This run uses the IHP SG13G2 PDK with a modified .lib file. The gates' delay, capacitance and power values were changed, so the results differ from those of the original IHP SG13G2. The other PDK files (.lef, .gds, wire RC) are unchanged.

--- src/rtl/alu_arbiter.sv ---
// Two-requester front end for one shared ALU: it arbitrates, registers the
// operands, captures the ALU result and returns it to the requester that owns it.
module alu_arbiter #(
  parameter int OP_MAX     = 16,
  parameter bit PRIO_FIXED = 1'b0
) (
  input  logic        clk,
  input  logic        rst_n,
  input  logic        s0_valid,
  output logic        s0_ready,
  input  logic [31:0] s0_a,
  input  logic [31:0] s0_b,
  input  logic [4:0]  s0_op,
  input  logic        s1_valid,
  output logic        s1_ready,
  input  logic [31:0] s1_a,
  input  logic [31:0] s1_b,
  input  logic [4:0]  s1_op,
  output logic        r0_valid,
  input  logic        r0_ready,
  output logic        r1_valid,
  input  logic        r1_ready,
  output logic [31:0] r_out,
  output logic        r_zero,
  output logic        r_sml,
  output logic        r_ovf,
  output logic        r_err,
  output logic [31:0] alu_a,
  output logic [31:0] alu_b,
  output logic [4:0]  alu_op,
  input  logic [31:0] alu_out,
  input  logic        alu_zero,
  input  logic        alu_sml,
  input  logic        alu_ovf,
  output logic        busy
);

  typedef enum logic [1:0] {IDLE, EXEC, RESP} state_t;

  localparam logic [31:0] op_max_w = OP_MAX;

  state_t      state, state_next;
  logic        owner;
  logic        last_grant;
  logic        pend_err;
  logic        grant0, grant1, accept;
  logic [31:0] sel_a, sel_b;
  logic [4:0]  sel_op;
  logic        sel_illegal;
  logic        resp_done;

  // Ready is also gated by rst_n so nothing is offered while reset is held
  assign grant0 = rst_n && (state == IDLE) && s0_valid &&
                  (!s1_valid || PRIO_FIXED || last_grant);
  assign grant1 = rst_n && (state == IDLE) && s1_valid && !grant0;
  assign accept = grant0 || grant1;

  assign sel_a       = grant1 ? s1_a  : s0_a;
  assign sel_b       = grant1 ? s1_b  : s0_b;
  assign sel_op      = grant1 ? s1_op : s0_op;
  assign sel_illegal = {27'd0, sel_op} > op_max_w;

  assign resp_done = (state == RESP) && (owner ? r1_ready : r0_ready);

  assign r0_valid = (state == RESP) && !owner;
  assign r1_valid = (state == RESP) && owner;
  assign busy     = (state != IDLE);

  always_comb begin
    state_next = state;
    s0_ready   = 1'b0;
    s1_ready   = 1'b0;
    case (state)
      IDLE: begin
        s0_ready = grant0;
        s1_ready = grant1;
        if (accept) state_next = EXEC;
      end
      EXEC:    state_next = RESP;
      RESP:    if (resp_done) state_next = IDLE;
      default: state_next = IDLE;
    endcase
  end

  always_ff @(posedge clk or negedge rst_n) begin
    if (!rst_n) begin
      state      <= IDLE;
      owner      <= 1'b0;
      last_grant <= 1'b1;
      pend_err   <= 1'b0;
      alu_a      <= '0;
      alu_b      <= '0;
      alu_op     <= '0;
      r_out      <= '0;
      r_zero     <= 1'b0;
      r_sml      <= 1'b0;
      r_ovf      <= 1'b0;
      r_err      <= 1'b0;
    end else begin
      state <= state_next;
      if (accept) begin
        owner      <= grant1;
        last_grant <= grant1;
        pend_err   <= sel_illegal;
        alu_a      <= sel_a;
        alu_b      <= sel_b;
        alu_op     <= sel_illegal ? 5'd0 : sel_op;
      end
      // Illegal opcodes still take a full slot but report a fixed error result
      if (state == EXEC) begin
        if (pend_err) begin
          r_out  <= '0;
          r_zero <= 1'b1;
          r_sml  <= 1'b0;
          r_ovf  <= 1'b0;
          r_err  <= 1'b1;
        end else begin
          r_out  <= alu_out;
          r_zero <= alu_zero;
          r_sml  <= alu_sml;
          r_ovf  <= alu_ovf;
          r_err  <= 1'b0;
        end
      end
    end
  end

endmodule

--- config.mk ---
export PLATFORM = ihp-sg13g2
export DESIGN_NAME = alu_arbiter
export DESIGN_NICKNAME = d
export VERILOG_FILES = /design/src/rtl/alu_arbiter.sv
export SDC_FILE = /design/constraint.sdc
export NUM_CORES = 1
export LEC_CHECK = 0
export ABC_AREA = 0
export ABC_CLOCK_PERIOD_IN_PS = 2600
export BUFFER_PORTS_ARGS = -buffer_cell sg13g2_buf_2
export CAP_MARGIN = 20
export CORE_ASPECT_RATIO = 0.6
export CORE_MARGIN = 24
export CORE_UTILIZATION = 50
export DETAILED_ROUTE_END_ITERATION = 7
export LIB_FILES = /design/modified/sg13g2_stdcell_typ_1p20V_25C.lib
export MAX_ROUTING_LAYER = Metal4
export PLACE_DENSITY_LB_ADDON = 0.3
export SYNTH_ARGS = -nofsm -noshare
export SYNTH_HDL_FRONTEND = slang
export SYNTH_SLANG_ARGS = --single-unit
--- constraint.sdc ---
create_clock -name clk -period 2.6 [get_ports clk]
set_clock_uncertainty 0.2 [all_clocks]
set_input_delay 0.78 -clock clk [delete_from_list [all_inputs] [get_ports clk]]
set_output_delay 0.78 -clock clk [all_outputs]
set_load 0.005 [all_outputs]
--- ihp-sg13g2_excerpts/config.mk ---
# Excerpt of ihp-sg13g2/config.mk
# The design's config.mk overrides what is set with ?=.
export DONT_USE_CELLS += \
sg13g2_lgcp_1 \
sg13g2_sighold \
sg13g2_slgcp_1 \
sg13g2_dfrbp_2
export MIN_ROUTING_LAYER    ?= Metal2
export MAX_ROUTING_LAYER    ?= Metal5
--- ihp-sg13g2_excerpts/tech.lef ---
# Excerpt of ihp-sg13g2/lef/sg13g2_tech.lef
LAYER Metal2
  TYPE ROUTING ;
  DIRECTION VERTICAL ;
  PITCH 0.48 ;
  WIDTH 0.20 ;
END Metal2
LAYER Metal3
  TYPE ROUTING ;
  DIRECTION HORIZONTAL ;
  PITCH 0.42 ;
  WIDTH 0.20 ;
END Metal3
LAYER Metal4
  TYPE ROUTING ;
  DIRECTION VERTICAL ;
  PITCH 0.48 ;
  WIDTH 0.20 ;
END Metal4
LAYER Metal5
  TYPE ROUTING ;
  DIRECTION HORIZONTAL ;
  PITCH 0.42 ;
  WIDTH 0.20 ;
END Metal5
# Excerpt of ihp-sg13g2/lef/sg13g2_stdcell.lef
SITE CoreSite
  CLASS CORE ;
  SIZE 0.48 BY 3.78 ;
END CoreSite
--- ihp-sg13g2_excerpts/setRC.tcl ---
# Excerpt of ihp-sg13g2/setRC.tcl
# kohm/um and pF/um, for estimates until the routed wires are extracted.
set_layer_rc -layer Metal2 -resistance 2.53519E-03 -capacitance 1.69121E-04
set_layer_rc -layer Metal3 -resistance 1.54329E-03 -capacitance 1.82832E-04
set_layer_rc -layer Metal4 -resistance 6.31424E-04 -capacitance 1.66454E-04
set_layer_rc -layer Metal5 -resistance 6.84051E-04 -capacitance 8.57431E-05
set_wire_rc -signal -resistance 2.07259E-03 -capacitance 1.73072E-04
set_wire_rc -clock -resistance 2.48603E-03 -capacitance 1.44812E-04
--- ihp-sg13g2_excerpts/modified/cells.lib ---
/* Modified .lib (not the original IHP SG13G2 values) */
/* An excerpt, not the whole library; the values are the modified ones that the flow read. Cells:
   for some kinds of gate, the type with the most total area after synthesis of the first run. Some
   cells of the worst setup path after layout of the first run are included. Delay tables are given
   for some arcs of that path, cut to the rows and columns near its slews and loads. Further tables
   are examples, with their first few index points only. Everything else is left out. */
/* /design/modified/sg13g2_stdcell_typ_1p20V_25C.lib (modified) */
library (sg13g2_stdcell_typ_1p20V_25C) {
  delay_model : table_lookup;
  capacitive_load_unit (1,pf);
  leakage_power_unit : "1pW";
  time_unit : "1ns";
  voltage_unit : "1V";
  input_threshold_pct_fall : 50;
  input_threshold_pct_rise : 50;
  nom_voltage : 1.2;
  output_threshold_pct_fall : 50;
  output_threshold_pct_rise : 50;
  slew_lower_threshold_pct_fall : 20;
  slew_lower_threshold_pct_rise : 20;
  slew_upper_threshold_pct_fall : 80;
  slew_upper_threshold_pct_rise : 80;
  power_lut_template (POWER_7x7ds1) {
    variable_1 : input_transition_time;
    variable_2 : total_output_net_capacitance;
  }
  lu_table_template (TIMING_DELAY_7x7ds1) {
    variable_1 : input_net_transition;
    variable_2 : total_output_net_capacitance;
  }
  power_lut_template (passive_POWER_7x1ds1) {
    variable_1 : input_transition_time;
  }
  cell (sg13g2_a22oi_1) {
    area : 10.8486;
    cell_leakage_power : 122.201;
    pin (Y) {
      direction : "output";
      function : "!((A1*A2)+(B1*B2))";
      max_capacitance : 0.3;
      timing () {
        related_pin : "A1";
        timing_sense : negative_unate;
        timing_type : combinational;
        cell_rise (TIMING_DELAY_7x7ds1) {
          index_1 ("0.0186, 0.0966");
          index_2 ("0.001, 0.0234");
          values ( \
            "0.0465048, 0.159573", \
            "0.0705441, 0.188216" \
          );
        }
      }
      internal_power () {
        related_pin : "B2";
        rise_power (POWER_7x7ds1) {
          index_1 ("0.0186, 0.0966, 0.174");
          index_2 ("0.001, 0.0234");
          values ( \
            "0.00309867, 0.00339127", \
            "0.00278157, 0.0031205", \
            "0.00284432, 0.00309726" \
          );
        }
      }
    }
    pin (A1) {
      direction : "input";
      capacitance : 0.00338293;
    }
    pin (A2) {
      direction : "input";
      capacitance : 0.0033743;
    }
    pin (B1) {
      direction : "input";
      capacitance : 0.00331128;
    }
    pin (B2) {
      direction : "input";
      capacitance : 0.00328678;
    }
  }
  cell (sg13g2_and4_1) {
    area : 14.5152;
    cell_leakage_power : 165.581;
    pin (X) {
      direction : "output";
      function : "(A*B*C*D)";
      max_capacitance : 0.3;
      timing () {
        related_pin : "D";
        timing_sense : positive_unate;
        timing_type : combinational;
        cell_rise (TIMING_DELAY_7x7ds1) {
          index_1 ("0.0186, 0.0966");
          index_2 ("0.0234, 0.039, 0.0648, 0.108");
          values ( \
            "0.15131, 0.182269, 0.231488, 0.312988", \
            "0.170577, 0.201449, 0.250765, 0.33237" \
          );
        }
      }
    }
    pin (A) {
      direction : "input";
      capacitance : 0.00241717;
    }
    pin (B) {
      direction : "input";
      capacitance : 0.00254571;
    }
    pin (C) {
      direction : "input";
      capacitance : 0.00254101;
    }
    pin (D) {
      direction : "input";
      capacitance : 0.00254913;
    }
  }
  cell (sg13g2_buf_2) {
    area : 9.072;
    pin (X) {
      direction : "output";
      function : "A";
      max_capacitance : 0.6;
      timing () {
        related_pin : "A";
        timing_sense : positive_unate;
        timing_type : combinational;
        cell_rise (TIMING_DELAY_7x7ds1) {
          index_1 ("0.0966, 0.174");
          index_2 ("0.001, 0.0468");
          values ( \
            "0.0598454, 0.105423", \
            "0.0753491, 0.121875" \
          );
        }
        cell_fall (TIMING_DELAY_7x7ds1) {
          index_1 ("0.0186, 0.0966");
          index_2 ("0.001, 0.0468");
          values ( \
            "0.0390705, 0.0784435", \
            "0.0622904, 0.102495" \
          );
        }
      }
    }
    pin (A) {
      direction : "input";
      capacitance : 0.00225256;
    }
  }
  cell (sg13g2_buf_8) {
    area : 23.5872;
    cell_leakage_power : 1011.33;
    pin (X) {
      direction : "output";
      function : "A";
      max_capacitance : 2.4;
    }
    pin (A) {
      direction : "input";
      capacitance : 0.00736657;
    }
  }
  cell (sg13g2_dfrbpq_1) {
    area : 48.9888;
    cell_leakage_power : 408.413;
    pin (Q) {
      direction : "output";
      function : "IQ";
      max_capacitance : 0.3;
      timing () {
        related_pin : "CLK";
        timing_sense : non_unate;
        timing_type : rising_edge;
        cell_rise (TIMING_DELAY_7x7ds1) {
          index_1 ("0.0186, 0.0966");
          index_2 ("0.001, 0.0234, 0.039");
          values ( \
            "0.0984766, 0.13958, 0.166869", \
            "0.122146, 0.163612, 0.190974" \
          );
        }
      }
    }
    pin (CLK) {
      direction : "input";
      capacitance : 0.00340671;
      internal_power () {
        rise_power (passive_POWER_7x1ds1) {
          index_1 ("0.0186, 0.0966, 0.174");
          values ( \
            "0.0110468, 0.0106605, 0.0106869" \
          );
        }
      }
    }
    pin (D) {
      direction : "input";
      capacitance : 0.00174613;
    }
    pin (RESET_B) {
      direction : "input";
      capacitance : 0.00625659;
    }
    ff (IQ,IQN) {
      clear : "RESET_B'";
      clocked_on : "CLK";
      next_state : "D";
    }
  }
  cell (sg13g2_inv_1) {
    area : 5.4432;
    cell_leakage_power : 100.805;
    pin (Y) {
      direction : "output";
      function : "!(A)";
      max_capacitance : 0.3;
      timing () {
        related_pin : "A";
        timing_sense : negative_unate;
        timing_type : combinational;
        cell_rise (TIMING_DELAY_7x7ds1) {
          index_1 ("0.0186, 0.0966, 0.174");
          index_2 ("0.001, 0.0234, 0.039");
          values ( \
            "0.0156292, 0.0645216, 0.0973841", \
            "0.0302734, 0.096808, 0.13098", \
            "0.0375891, 0.122383, 0.16054" \
          );
        }
      }
    }
    pin (A) {
      direction : "input";
      capacitance : 0.00266673;
    }
  }
  cell (sg13g2_mux2_1) {
    area : 18.144;
    cell_leakage_power : 315.314;
    pin (X) {
      direction : "output";
      function : "(!S*A0)+(S*A1)";
      max_capacitance : 0.3;
      timing () {
        related_pin : "A0";
        timing_sense : positive_unate;
        timing_type : combinational;
        cell_rise (TIMING_DELAY_7x7ds1) {
          index_1 ("0.0186, 0.0966, 0.174");
          index_2 ("0.001, 0.0234");
          values ( \
            "0.0707639, 0.134018", \
            "0.102573, 0.166126", \
            "0.12422, 0.188572" \
          );
        }
      }
    }
    pin (A0) {
      direction : "input";
      capacitance : 0.00247469;
    }
    pin (A1) {
      direction : "input";
      capacitance : 0.0025673;
    }
    pin (S) {
      direction : "input";
      capacitance : 0.00449478;
    }
  }
  cell (sg13g2_nand2b_1) {
    area : 9.072;
    cell_leakage_power : 169.776;
    pin (Y) {
      direction : "output";
      function : "!(!A_N*B)";
      max_capacitance : 0.3;
      timing () {
        related_pin : "B";
        timing_sense : negative_unate;
        timing_type : combinational;
        cell_rise (TIMING_DELAY_7x7ds1) {
          index_1 ("0.0186, 0.0966, 0.174");
          index_2 ("0.001, 0.0234");
          values ( \
            "0.0251104, 0.0868677", \
            "0.0502456, 0.128475", \
            "0.0635263, 0.16174" \
          );
        }
      }
    }
    pin (A_N) {
      direction : "input";
      capacitance : 0.00244398;
    }
    pin (B) {
      direction : "input";
      capacitance : 0.00329765;
    }
  }
  cell (sg13g2_nor4_1) {
    area : 10.8864;
    cell_leakage_power : 124.702;
    pin (Y) {
      direction : "output";
      function : "!(A+B+C+D)";
      max_capacitance : 0.3;
      timing () {
        related_pin : "A";
        timing_sense : negative_unate;
        timing_type : combinational;
        cell_rise (TIMING_DELAY_7x7ds1) {
          index_1 ("0.0186, 0.0966, 0.174");
          index_2 ("0.001, 0.0234");
          values ( \
            "0.112394, 0.371124", \
            "0.136926, 0.396413", \
            "0.153272, 0.415143" \
          );
        }
      }
    }
    pin (A) {
      direction : "input";
      capacitance : 0.00355423;
    }
    pin (B) {
      direction : "input";
      capacitance : 0.00357357;
    }
    pin (C) {
      direction : "input";
      capacitance : 0.00353707;
    }
    pin (D) {
      direction : "input";
      capacitance : 0.00337078;
    }
  }
  cell (sg13g2_o21ai_1) {
    area : 9.072;
    cell_leakage_power : 178.562;
    pin (Y) {
      direction : "output";
      function : "!((A1+A2)*B1)";
      max_capacitance : 0.3;
      timing () {
        related_pin : "A1";
        timing_sense : negative_unate;
        timing_type : combinational;
        cell_rise (TIMING_DELAY_7x7ds1) {
          index_1 ("0.0186, 0.0966, 0.174");
          index_2 ("0.001, 0.0234");
          values ( \
            "0.0614942, 0.205737", \
            "0.0877204, 0.235549", \
            "0.104773, 0.261064" \
          );
        }
      }
      internal_power () {
        related_pin : "B1";
        rise_power (POWER_7x7ds1) {
          index_1 ("0.0186, 0.0966");
          index_2 ("0.001, 0.0234");
          values ( \
            "0.0017434, 0.00227209", \
            "0.00158552, 0.00202911" \
          );
        }
      }
    }
    pin (A1) {
      direction : "input";
      capacitance : 0.0030344;
    }
    pin (A2) {
      direction : "input";
      capacitance : 0.00300654;
    }
    pin (B1) {
      direction : "input";
      capacitance : 0.00288867;
    }
  }
  cell (sg13g2_or2_1) {
    area : 9.072;
    cell_leakage_power : 190.726;
    pin (X) {
      direction : "output";
      function : "(A+B)";
      max_capacitance : 0.3;
      timing () {
        related_pin : "A";
        timing_sense : positive_unate;
        timing_type : combinational;
        cell_rise (TIMING_DELAY_7x7ds1) {
          index_1 ("0.0186, 0.0966");
          index_2 ("0.001, 0.0234");
          values ( \
            "0.054112, 0.117447", \
            "0.0897892, 0.153627" \
          );
        }
      }
    }
    pin (A) {
      direction : "input";
      capacitance : 0.00283906;
    }
    pin (B) {
      direction : "input";
      capacitance : 0.00264169;
    }
  }
}
# results with the modified .lib
======== Yosys cells after proc, flatten, opt, wreduce, memory -nomap -nowiden ========
Index checks and enable logic that the tools add are counted.
storage, ports and cells
  register bits after elaboration ......... 110
  bits of input ports ..................... 179
  output and inout bits ................... 110
  word-level logic and storage cells ...... 48
operators by class
  order comparisons ....................... 1
  equal/unequal tests ..................... 4
  muxes and demuxes ....................... 15
  reductions and logical operators ........ 16
operator list
  kind                                                   count
  two-way mux 32 bit                                     3
  two-way mux 5 bit                                      2
  logical AND 1 bit                                      8
  two-way mux 1 bit                                      7
  case mux 2 bit (3 select lines)                        1
  greater-than comparator 5 bit (second input constant)  1
  two-way mux 2 bit                                      2
  != test 2 bit (second input constant)                  2
  zero test 1 bit                                        3
  equality test 2 x 1 -> 1 bit (second input constant)   1
  equality test 2 bit (second input constant)            1
  zero test 2 bit                                        1
  logical OR 1 bit                                       2
  AND reduction 2 bit                                    1
  nonzero test 2 bit                                     1

======== Longest topological paths before layout ========
Gate-level depths: netlist of the first run.
  word-level depth ........................ 9
  gate-level depth with buffers ........... 7
  depth with buffers taken out ............ 4

======== Worst setup path after synthesis of the first run ========
No wires, ideal clock.
  path type ............................... input to output
  start point ............................. input s0_valid
  end point ............................... output s1_ready
  arrival time ............................ 1.058 ns
  path slack .............................. 0.562 ns
  stages .................................. 4
  path buffers ............................ 2
  cells stage by stage .................... nand2b_1 > and4_1 > buf_4 > buf_2
on the way
  cells in the longest elaborated chain, start to end .. 5
ends and longest elaborated chain
  item                             RTL line  text
  start: declaration               9         input logic s0_valid,
  logical AND 1 bit (2 in series)  53        assign grant0 = rst_n && (state == IDLE) && s0_valid &&
  zero test 1 bit                  55        assign grant1 = rst_n && (state == IDLE) && s1_valid && !grant0;
  logical AND 1 bit                55
  two-way mux 1 bit                73        case (state)
  end: declaration                 15        output logic s1_ready,
No other way between the ends.

======== Worst setup path after layout of the first run ========
Same ends and word-level chain as after synthesis.

======== Use of the excerpt's cells after synthesis of the first run ========
cells by type
  library cell                  count  area (um^2)
  dfrbpq_1                      110    5388.8
  o21ai_1                       106    961.6
  a22oi_1                       64     694.3
  nand2b_1                      47     426.4
  inv_1                         68     370.1
  buf_8                         13     306.6
  mux2_1                        8      145.2
  buf_2                         9      81.6
  and4_1                        2      29.0
  nor4_1                        2      21.8
  or2_1                         1      9.1
  types not in the excerpt (8)  67     506.2
  all cells                     497    8940.8

======== Cell delays on the worst setup path of the routed design of the first run ========
Loads are pin plus wire capacitance. Wire resistance can move a delay away from a plain table lookup.
launch
  path type ............................... input to output
  arrival at the input port ............... 0.7800 ns
arc by arc
  library cell  pins  edges       wire delay to the input (ns)  slew at the input (ns)  fanout  load (pF)  arc delay (ns)  arrival at the output (ns)
  buf_2         A->X  fall->fall  0.0002                        0.0003                  3       0.0102     0.0415          0.8216
  nand2b_1      B->Y  fall->rise  0.0001                        0.0176                  2       0.0075     0.0426          0.8643
  and4_1        D->X  rise->rise  0.0000                        0.0410                  7       0.0413     0.1915          1.0559
  buf_2         A->X  rise->rise  0.0007                        0.1232                  1       0.0093     0.0734          1.1300
end of the path
  arrival time ............................ 1.1302 ns
  required time ........................... 1.6200 ns
  path slack .............................. 0.4898 ns

# results with the modified .lib
==> impl_table.tex, run 1 <==
\begin{tabular}{lr}
\hline
Metric & Value \\
\hline
\multicolumn{2}{l}{\textbf{Run status}} \\
\quad Status & finished with violations \\
\quad Violations in the final reports & negative hold slack, max-fanout violations \\
\multicolumn{2}{l}{\textbf{Clock tree}} \\
\quad Number of buffers created by CTS & 17 \\
\quad Count of clock tree sinks & 110 \\
\quad Clock network latency to the later pin of the worst-skew pair & 0.16 ns \\
\quad Clock-pin slew reported for the worst setup and hold paths after clock tree synthesis & approximately 0.02 ns \\
\quad Number of setup buffers added after CTS & 0 \\
\quad Clk buf depth & 2 \\
\quad Clk Tree Root Cell & sg13g2\_buf\_8 \\
\quad TritonCTS clock tree & built \\
\quad Count of H-tree levels built during CTS & 4 \\
\quad Number of gates resized after CTS & 0 \\
\multicolumn{2}{l}{\textbf{Setup path}} \\
\quad R2R setup slack & 1.20 ns \\
\quad Stages on worst setup path & 4 \\
\quad Gate family responsible for the most delay along the worst path & simple AND/OR/NAND/NOR gates \\
\quad Critical path buffers and inverters & 2 \\
\quad Most frequent cell on the critical path & sg13g2\_buf\_2 \\
\quad Worst Reg-to-Reg Cells & 9 \\
\quad Cells traversed along the worst timing path & buf\_2 > nand2b\_1 > and4\_1 > buf\_2 \\
\quad Startpoint Class & input port \\
\quad Critical Path Max Stage Delay & approximately 0.19 ns \\
\quad Slowest stage cell, crit path & sg13g2\_and4\_1 \\
\quad Critical path peak fanout & 7 \\
\quad Setup crit end kind & output pin \\
\quad Classification of the worst setup path & in2out \\
\quad Endpoint required time on the critical path & around 1.6 ns \\
\quad Worst path arrival time & 1.13 ns \\
\multicolumn{2}{l}{\textbf{STA}} \\
\quad Setup violation total in the final timing report & 0 \\
\quad Worst hold margin & -0.001006 ns \\
\quad Worst slew margin relative to its limit & 0.9037 \\
\quad Number of max-slew violations in the final report & 0 \\
\quad Minimum clock period & 2.110 ns \\
\quad Total negative slack & 0 ns \\
\quad Final critical-path share of the clock period & 0.8116 \\
\quad Transition at the pin with the smallest max-transition slack & 0.2416 ns \\
\quad Number of max-fanout violations in the final report & 1 \\
\quad RSZ-0062 raised after global routing & no \\
\quad Fmax achieved & 0.4739 GHz \\
\quad Count of final hold-check violations & 3 \\
\multicolumn{2}{l}{\textbf{Worst hold path}} \\
\quad Type of the most critical hold path & reg2reg \\
\quad Depth of the worst hold-timing path & 2 \\
\multicolumn{2}{l}{\textbf{Yosys}} \\
\quad Cells taking the most area after synthesis & sg13g2\_dfrbpq\_1 (60\%), sg13g2\_o21ai\_1 (11\%), sg13g2\_a22oi\_1 (7.8\%), sg13g2\_nand2b\_1 (4.8\%), sg13g2\_inv\_1 (4.1\%) \\
\quad Total of flip-flops plus latches after synthesis & 110 \\
\quad Part of the Yosys area used for sequential elements & 0.6027 \\
\quad Area fraction of the dominant cell type after synthesis & 0.6027 \\
\quad Average footprint of a synthesized cell & roughly 18 um2 \\
\quad Cell count after synthesis & 497 \\
\quad Warnings, synthesis & 1 \\
\quad Cell Area, Synth & 8943 um2 \\
\quad Unique masters post-synth & 19 \\
\quad Net count after synthesis & around 680 \\
\quad Synth area leader & sg13g2\_dfrbpq\_1 \\
\multicolumn{2}{l}{\textbf{Power and ir drop}} \\
\quad Max rail drop VDD & 5218 uV \\
\quad Ratio of total power to cell area & 634.2 nW/um2 \\
\quad Lkg Pwr & 0.3746 uW \\
\multicolumn{2}{l}{\textbf{Drt}} \\
\quad Drt first pass iters & 4 \\
\quad Number of nets still failing antenna checks after routing & 0 \\
\quad Amount of wire on Metal3 after detailed routing & 12410 um \\
\quad Routed Metal2 length & 14310 um \\
\quad Total Metal4 wirelength after detailed routing & between 400 and 500 um \\
\quad Drt total wl & 27120 um \\
\quad Final routed DRC violation total & 0 \\
\quad Iteration-0 DRC Markers & 253 \\
\quad Routed length per placed instance & about 32 um \\
\quad Per-cell via count in the routed design & approximately 5.7 \\
\quad Via count & approximately 4800 \\
\multicolumn{2}{l}{\textbf{Floorplan}} \\
\quad Well Taps & 0 \\
\quad Area of the die & 33450 um2 \\
\quad Die span in y & 151.6 um \\
\quad DIE WIDTH & 220.7 um \\
\quad I/O pin cnt & $\sim$290 \\
\quad Initial cell density of the core & 0.5281 \\
\quad Row count & 26 \\
\quad Placeable core area & 16940 um2 \\
\multicolumn{2}{l}{\textbf{Layout}} \\
\quad Most common library cell in the layout ignoring fill and taps & sg13g2\_buf\_2 \\
\quad Fraction of final layout cells with drive strength greater than 1 & 0.3654 \\
\quad Footprint of the multi-input gates & about 2700 um2 \\
\quad Commonest non-fill, non-tap cells in the layout & sg13g2\_buf\_2 (288), sg13g2\_dfrbpq\_1 (110), sg13g2\_o21ai\_1 (106) \\
\quad Total area of sequential cells & 5389 um2 \\
\quad NumNets Final & 1022 \\
\quad ANT cells & 0 \\
\quad Area of all placed cells without fillers & 12460 um2 \\
\quad Area Overhead vs Synth & 39.36\% \\
\quad Fill cell total of the finished layout & 760 \\
\multicolumn{2}{l}{\textbf{Placement}} \\
\quad Weighted congestion at the end of routability-driven global placement & 0.7745 \\
\quad Buffers added on ports & 288 \\
\quad Post-placement cell area & 11540 um2 \\
\quad HPWL after detailed placement & 22780 um \\
\multicolumn{2}{l}{\textbf{Global route}} \\
\quad Wire length of the first global-routing pass & 39850 um \\
\quad Via count of the first global-routing pass & 5290 \\
\quad Remaining global-route overflow & 0 \\
\quad Maximum number of pins on one net before global-route repair & 17 \\
\quad Antenna violations before repair & 0 \\
\quad All-Layer GR Usage & 0.1460 \\
\multicolumn{2}{l}{\textbf{Flow run}} \\
\quad Maximum capacitance violations & 0 \\
\hline
\end{tabular}
==> sequential cells by signal, indices dropped and copies added, names as in the netlist <==
register	flops
r_zero	1
state	2
owner	1
pend_err	1
r_sml	1
r_err	1
alu_b	32
alu_op	5
r_out	32
alu_a	32
r_ovf	1
last_grant	1
==> area by class of cell <==
class | instances | area share
multi-input combinational | 283 | 0.2156
inverter | 68 | 0.02970
timing repair buffer | 363 | 0.2599
clock buffer | 19 | 0.06245
sequential | 110 | 0.4324
==> kinds of logic (layout without fill, tap and decap cells) <==
family,after synthesis,in the layout,synth area share
buffers and inverters,104,450,0.09700
and+or+nand+nor,103,103,0.09680
AOI/OAI and AO/OA,172,172,0.1872
DFF,110,110,0.6027
muxes,8,8,0.01623
==> where the power goes <==
part / switching [uW] / internal (uW)
Combinational: 958 / 1290
Clock: 486 / 1510
Sequential: 258 / 3400
Total: 1700 / 6200
==> worst min-delay path: stages (launching register included) <==
cell and delay, ns:
sg13g2_dfrbpq_1 0.11, sg13g2_nand2_1 0.03, sg13g2_o21ai_1 0.03
==> path summary, 6_finish.rpt <==
path	startpoint	to
worst min register to register	alu_op[4]	alu_op[4]
min in group asynchronous	rst_n	alu_a[8]
worst min-delay path	alu_op[4]	alu_op[4]
max in group asynchronous	rst_n	alu_b[14]
worst max-delay path	s0_valid	s1_ready
worst max register to register	state[1]	alu_a[17]
==> cells in the mapped netlist <==
library cell and count:
sg13g2_o21ai_1 106, sg13g2_nor2_2 1, sg13g2_mux2_1 8, sg13g2_buf_2 9, sg13g2_a22oi_1 64, sg13g2_a21oi_1 2
sg13g2_nand2_1 45, sg13g2_nor3_1 1, sg13g2_nor4_1 2, sg13g2_inv_1 68, sg13g2_buf_1 13, sg13g2_nand2b_1 47
sg13g2_and4_1 2, sg13g2_dfrbpq_1 110, sg13g2_buf_4 1, sg13g2_nor2_1 2, sg13g2_buf_8 13, sg13g2_nand3_1 2
sg13g2_or2_1 1
==> metrics by stage <==
stage                     power [uW]  worst slack [ns]    util  instances  hold WS, ns
after floorplan                 4560            0.5616       -        497     -0.01651
after global placement          5700            0.4954  0.6813        815     -0.01258
after detailed placement        5788            0.4908  0.6813        815    -0.008431
after CTS                       7923            0.4903  0.7359        843    0.0002280
after global routing            8240            0.4470  0.7359        843     0.008014
final                           7904            0.4898  0.7359        843    -0.001006
==> repair_timing <==
action,in CTS,in global routing
hold endpoints to repair,9,0
endpoints found under the setup margin,0,0
hold buffers,9,0
==> routing by layer <==
layer	vias to the layer above	GRT usage	part of all wire
Metal2	2266	0.2546	0.53
Metal4	0	0.001554	0.015
Metal1	2458	-	-
Metal3	80	0.1744	0.46
Metal5	-	-	0
(Power assumes the default switching activity.)
==> run 2, diff against run 1 <==
- ABC_CLOCK_PERIOD_IN_PS: 2600 -> 1850
- CORE_UTILIZATION: 50 -> 42
- clock period: 2.6 -> 1.85 ns (I/O delays scaled with it)
# results with the modified .lib
==> impl_table.tex, run 2 (same netlist as run 1, synthesis figures left out) <==
\begin{tabular}{lr}
\hline
Metric & Value \\
\hline
\multicolumn{2}{l}{\textbf{Run status}} \\
\quad Status & finished with violations (unchanged) \\
\quad Violations in the final reports & negative hold slack, max-fanout violations (unchanged) \\
\multicolumn{2}{l}{\textbf{Drt}} \\
\quad Drt total wl & 27280 um (was 27120 um) \\
\quad Number of nets still failing antenna checks after routing & 0 (unchanged) \\
\quad Routed length per placed instance & 31.90 um (was 32.17 um) \\
\quad Highest routing layer actually used & Metal4 (unchanged) \\
\quad Total Metal4 wirelength after detailed routing & 254 um (was 405 um) \\
\quad Amount of wire on Metal3 after detailed routing & 12590 um (was 12410 um) \\
\quad Drt first pass iters & 4 (unchanged) \\
\quad Routed Metal2 length & 14430 um (was 14310 um) \\
\quad Via count & 4804 (unchanged) \\
\quad Per-cell via count in the routed design & 5.619 (was 5.699) \\
\quad Iteration-0 DRC Markers & 311 (was 253) \\
\quad Final routed DRC violation total & 0 (unchanged) \\
\multicolumn{2}{l}{\textbf{STA}} \\
\quad Count of final hold-check violations & 12 (was 3) \\
\quad Minimum clock period & approximately 1.7 ns \\
\quad Number of max-slew violations in the final report & 0 (unchanged) \\
\quad Setup violation total in the final timing report & 0 (unchanged) \\
\quad RSZ-0062 raised after global routing & no (unchanged) \\
\quad Worst hold margin & -0.003103 ns (was -0.001006 ns) \\
\quad Worst slew margin relative to its limit & 0.9278 (was 0.9037) \\
\quad Transition at the pin with the smallest max-transition slack & 0.1809 ns (was 0.2416 ns) \\
\quad Final critical-path share of the clock period & 0.8958 \\
\quad Total negative slack & 0 ns (unchanged) \\
\quad Number of max-fanout violations in the final report & 1 (unchanged) \\
\quad Fmax achieved & 0.6034 GHz \\
\multicolumn{2}{l}{\textbf{Clock tree}} \\
\quad Number of gates resized after CTS & 0 (unchanged) \\
\quad TritonCTS clock tree & built (unchanged) \\
\quad Clk buf depth & 2 (unchanged) \\
\quad Count of clock tree sinks & 110 (unchanged) \\
\quad Number of buffers created by CTS & 17 (unchanged) \\
\quad Clock network latency to the later pin of the worst-skew pair & 0.17 ns (was 0.16 ns) \\
\quad Clock-pin slew reported for the worst setup and hold paths after clock tree synthesis & 0.02 ns (about the same) \\
\quad Count of H-tree levels built during CTS & 4 (unchanged) \\
\quad Clk Tree Root Cell & sg13g2\_buf\_8 (unchanged) \\
\multicolumn{2}{l}{\textbf{Setup path}} \\
\quad Startpoint Class & input port (unchanged) \\
\quad Setup crit end kind & output pin (unchanged) \\
\quad Critical path peak fanout & 8 (was 7) \\
\quad Endpoint required time on the critical path & 1.09 ns (was 1.62 ns) \\
\quad Worst path arrival time & 0.90 ns (was 1.13 ns) \\
\quad Classification of the worst setup path & in2out (unchanged) \\
\multicolumn{2}{l}{\textbf{Layout}} \\
\quad Share of the core filled with cells & 0.6111 (was 0.7359) \\
\quad Area Overhead vs Synth & 40.94\% (was 39.36\%) \\
\quad Top Registers & alu\_a (32), alu\_b (32), r\_out (32) (unchanged) \\
\quad Most common library cell in the layout ignoring fill and taps & sg13g2\_buf\_2 (unchanged) \\
\quad NumNets Final & 1034 (was 1022) \\
\quad Fraction of final layout cells with drive strength greater than 1 & 0.3602 (was 0.3654) \\
\quad ANT cells & 0 (unchanged) \\
\quad Commonest non-fill, non-tap cells in the layout & sg13g2\_buf\_2 (288), sg13g2\_dfrbpq\_1 (110), sg13g2\_o21ai\_1 (106) (unchanged) \\
\multicolumn{2}{l}{\textbf{Placement}} \\
\quad HPWL after detailed placement & 23070 um (was 22780 um) \\
\quad Buffers added on ports & 288 (unchanged) \\
\quad Weighted congestion at the end of routability-driven global placement & 0.7760 (was 0.7745) \\
\multicolumn{2}{l}{\textbf{Floorplan}} \\
\quad Placeable core area & 20630 um2 (was 16940 um2) \\
\quad Initial cell density of the core & 0.4336 (was 0.5281) \\
\quad Die span in y & 161.0 um (was 151.6 um) \\
\quad DIE WIDTH & 236.4 um (was 220.7 um) \\
\quad Area of the die & 38070 um2 (was 33450 um2) \\
\quad Well Taps & 0 (unchanged) \\
\quad Row count & 29 (was 26) \\
\quad I/O pin cnt & 289 (unchanged) \\
\multicolumn{2}{l}{\textbf{Global route}} \\
\quad Via count of the first global-routing pass & 5338 (was 5290) \\
\quad Remaining global-route overflow & 0 (unchanged) \\
\quad Antenna violations before repair & 0 (unchanged) \\
\quad All-Layer GR Usage & 0.1279 (was 0.1460) \\
\quad Wire length of the first global-routing pass & 39470 um (was 39850 um) \\
\quad Maximum number of pins on one net before global-route repair & 17 (unchanged) \\
\multicolumn{2}{l}{\textbf{Power and ir drop}} \\
\quad Max rail drop VDD & 10450 uV (was 5218 uV) \\
\quad Lkg Pwr & 0.5488 uW (was 0.3746 uW) \\
\quad Ratio of total power to cell area & 888.8 nW/um2 (was 634.2 nW/um2) \\
\multicolumn{2}{l}{\textbf{Flow run}} \\
\quad Maximum capacitance violations & 0 (unchanged) \\
\multicolumn{2}{l}{\textbf{Worst hold path}} \\
\quad Type of the most critical hold path & reg2reg (unchanged) \\
\hline
\end{tabular}
## run 2: final cells by class
type / instances / area (um2)
Clock buffer: 19 / 778.4
Fill cell: 1090 / 8021
Inverter: 68 / 370.1
Multi-Input combinational cell: 283 / 2687
Sequential cell: 110 / 5389
Timing Repair Buffer: 375 / 3380
## run 2: worst paths after layout
path	startpoint	end	slack, ns	cells past startpoint
worst max register to register	state[1]	alu_a[26]	0.54	8
worst min register to register	alu_a[20]	alu_a[20]	-0.003	2
min in group asynchronous	rst_n	alu_a[18]	0.32	1
worst max-delay path	s1_valid	s0_ready	0.19	4
worst min-delay path	alu_a[20]	alu_a[20]	-0.003	2
max in group asynchronous	rst_n	r_out[17]	0.47	6
## run 2: timing repair
| item | 4_1_cts | 5_1_grt |
|---|---|---|
| hold endpoints to repair | 15 | 0 |
| setup buffers | 0 | 0 |
| hold buffers | 15 | 0 |
| setup endpoints to repair | 0 | 0 |
## run 2: where the power goes
group          total [uW]  internal [uW]  switching [uW]
Sequential           5140           4780             359
Clock                2810           2120             694
Combinational        3250           1920            1330
## run 2: worst max-delay path, cell delays in order
cell and delay, ns:
sg13g2_buf_2 0.05, sg13g2_nand2_1 0.03, sg13g2_and4_1 0.19, sg13g2_buf_2 0.08
## run 2: through the flow
stage / area, um2 / setup slack (ns) / std cells / total power (uW)
6_report: 12600 / 0.1927 / 855 / 11200
5_1_grt: 12600 / 0.1772 / 855 / 11710
4_1_cts: 12600 / 0.1971 / 855 / 11270
3_5_place_dp: 11580 / 0.1527 / 821 / 8169
3_3_place_gp: 11580 / 0.2008 / 821 / 8079
2_1_floorplan: 8943 / 0.2616 / 497 / 6409
## run 2: layer usage
| metal | track usage | up-vias |
|---|---|---|
| Metal5 | - | - |
| Metal4 | 0 | 0 |
| Metal3 | 0.1563 | 83 |
| Metal1 | - | 2488 |
| Metal2 | 0.2199 | 2233 |
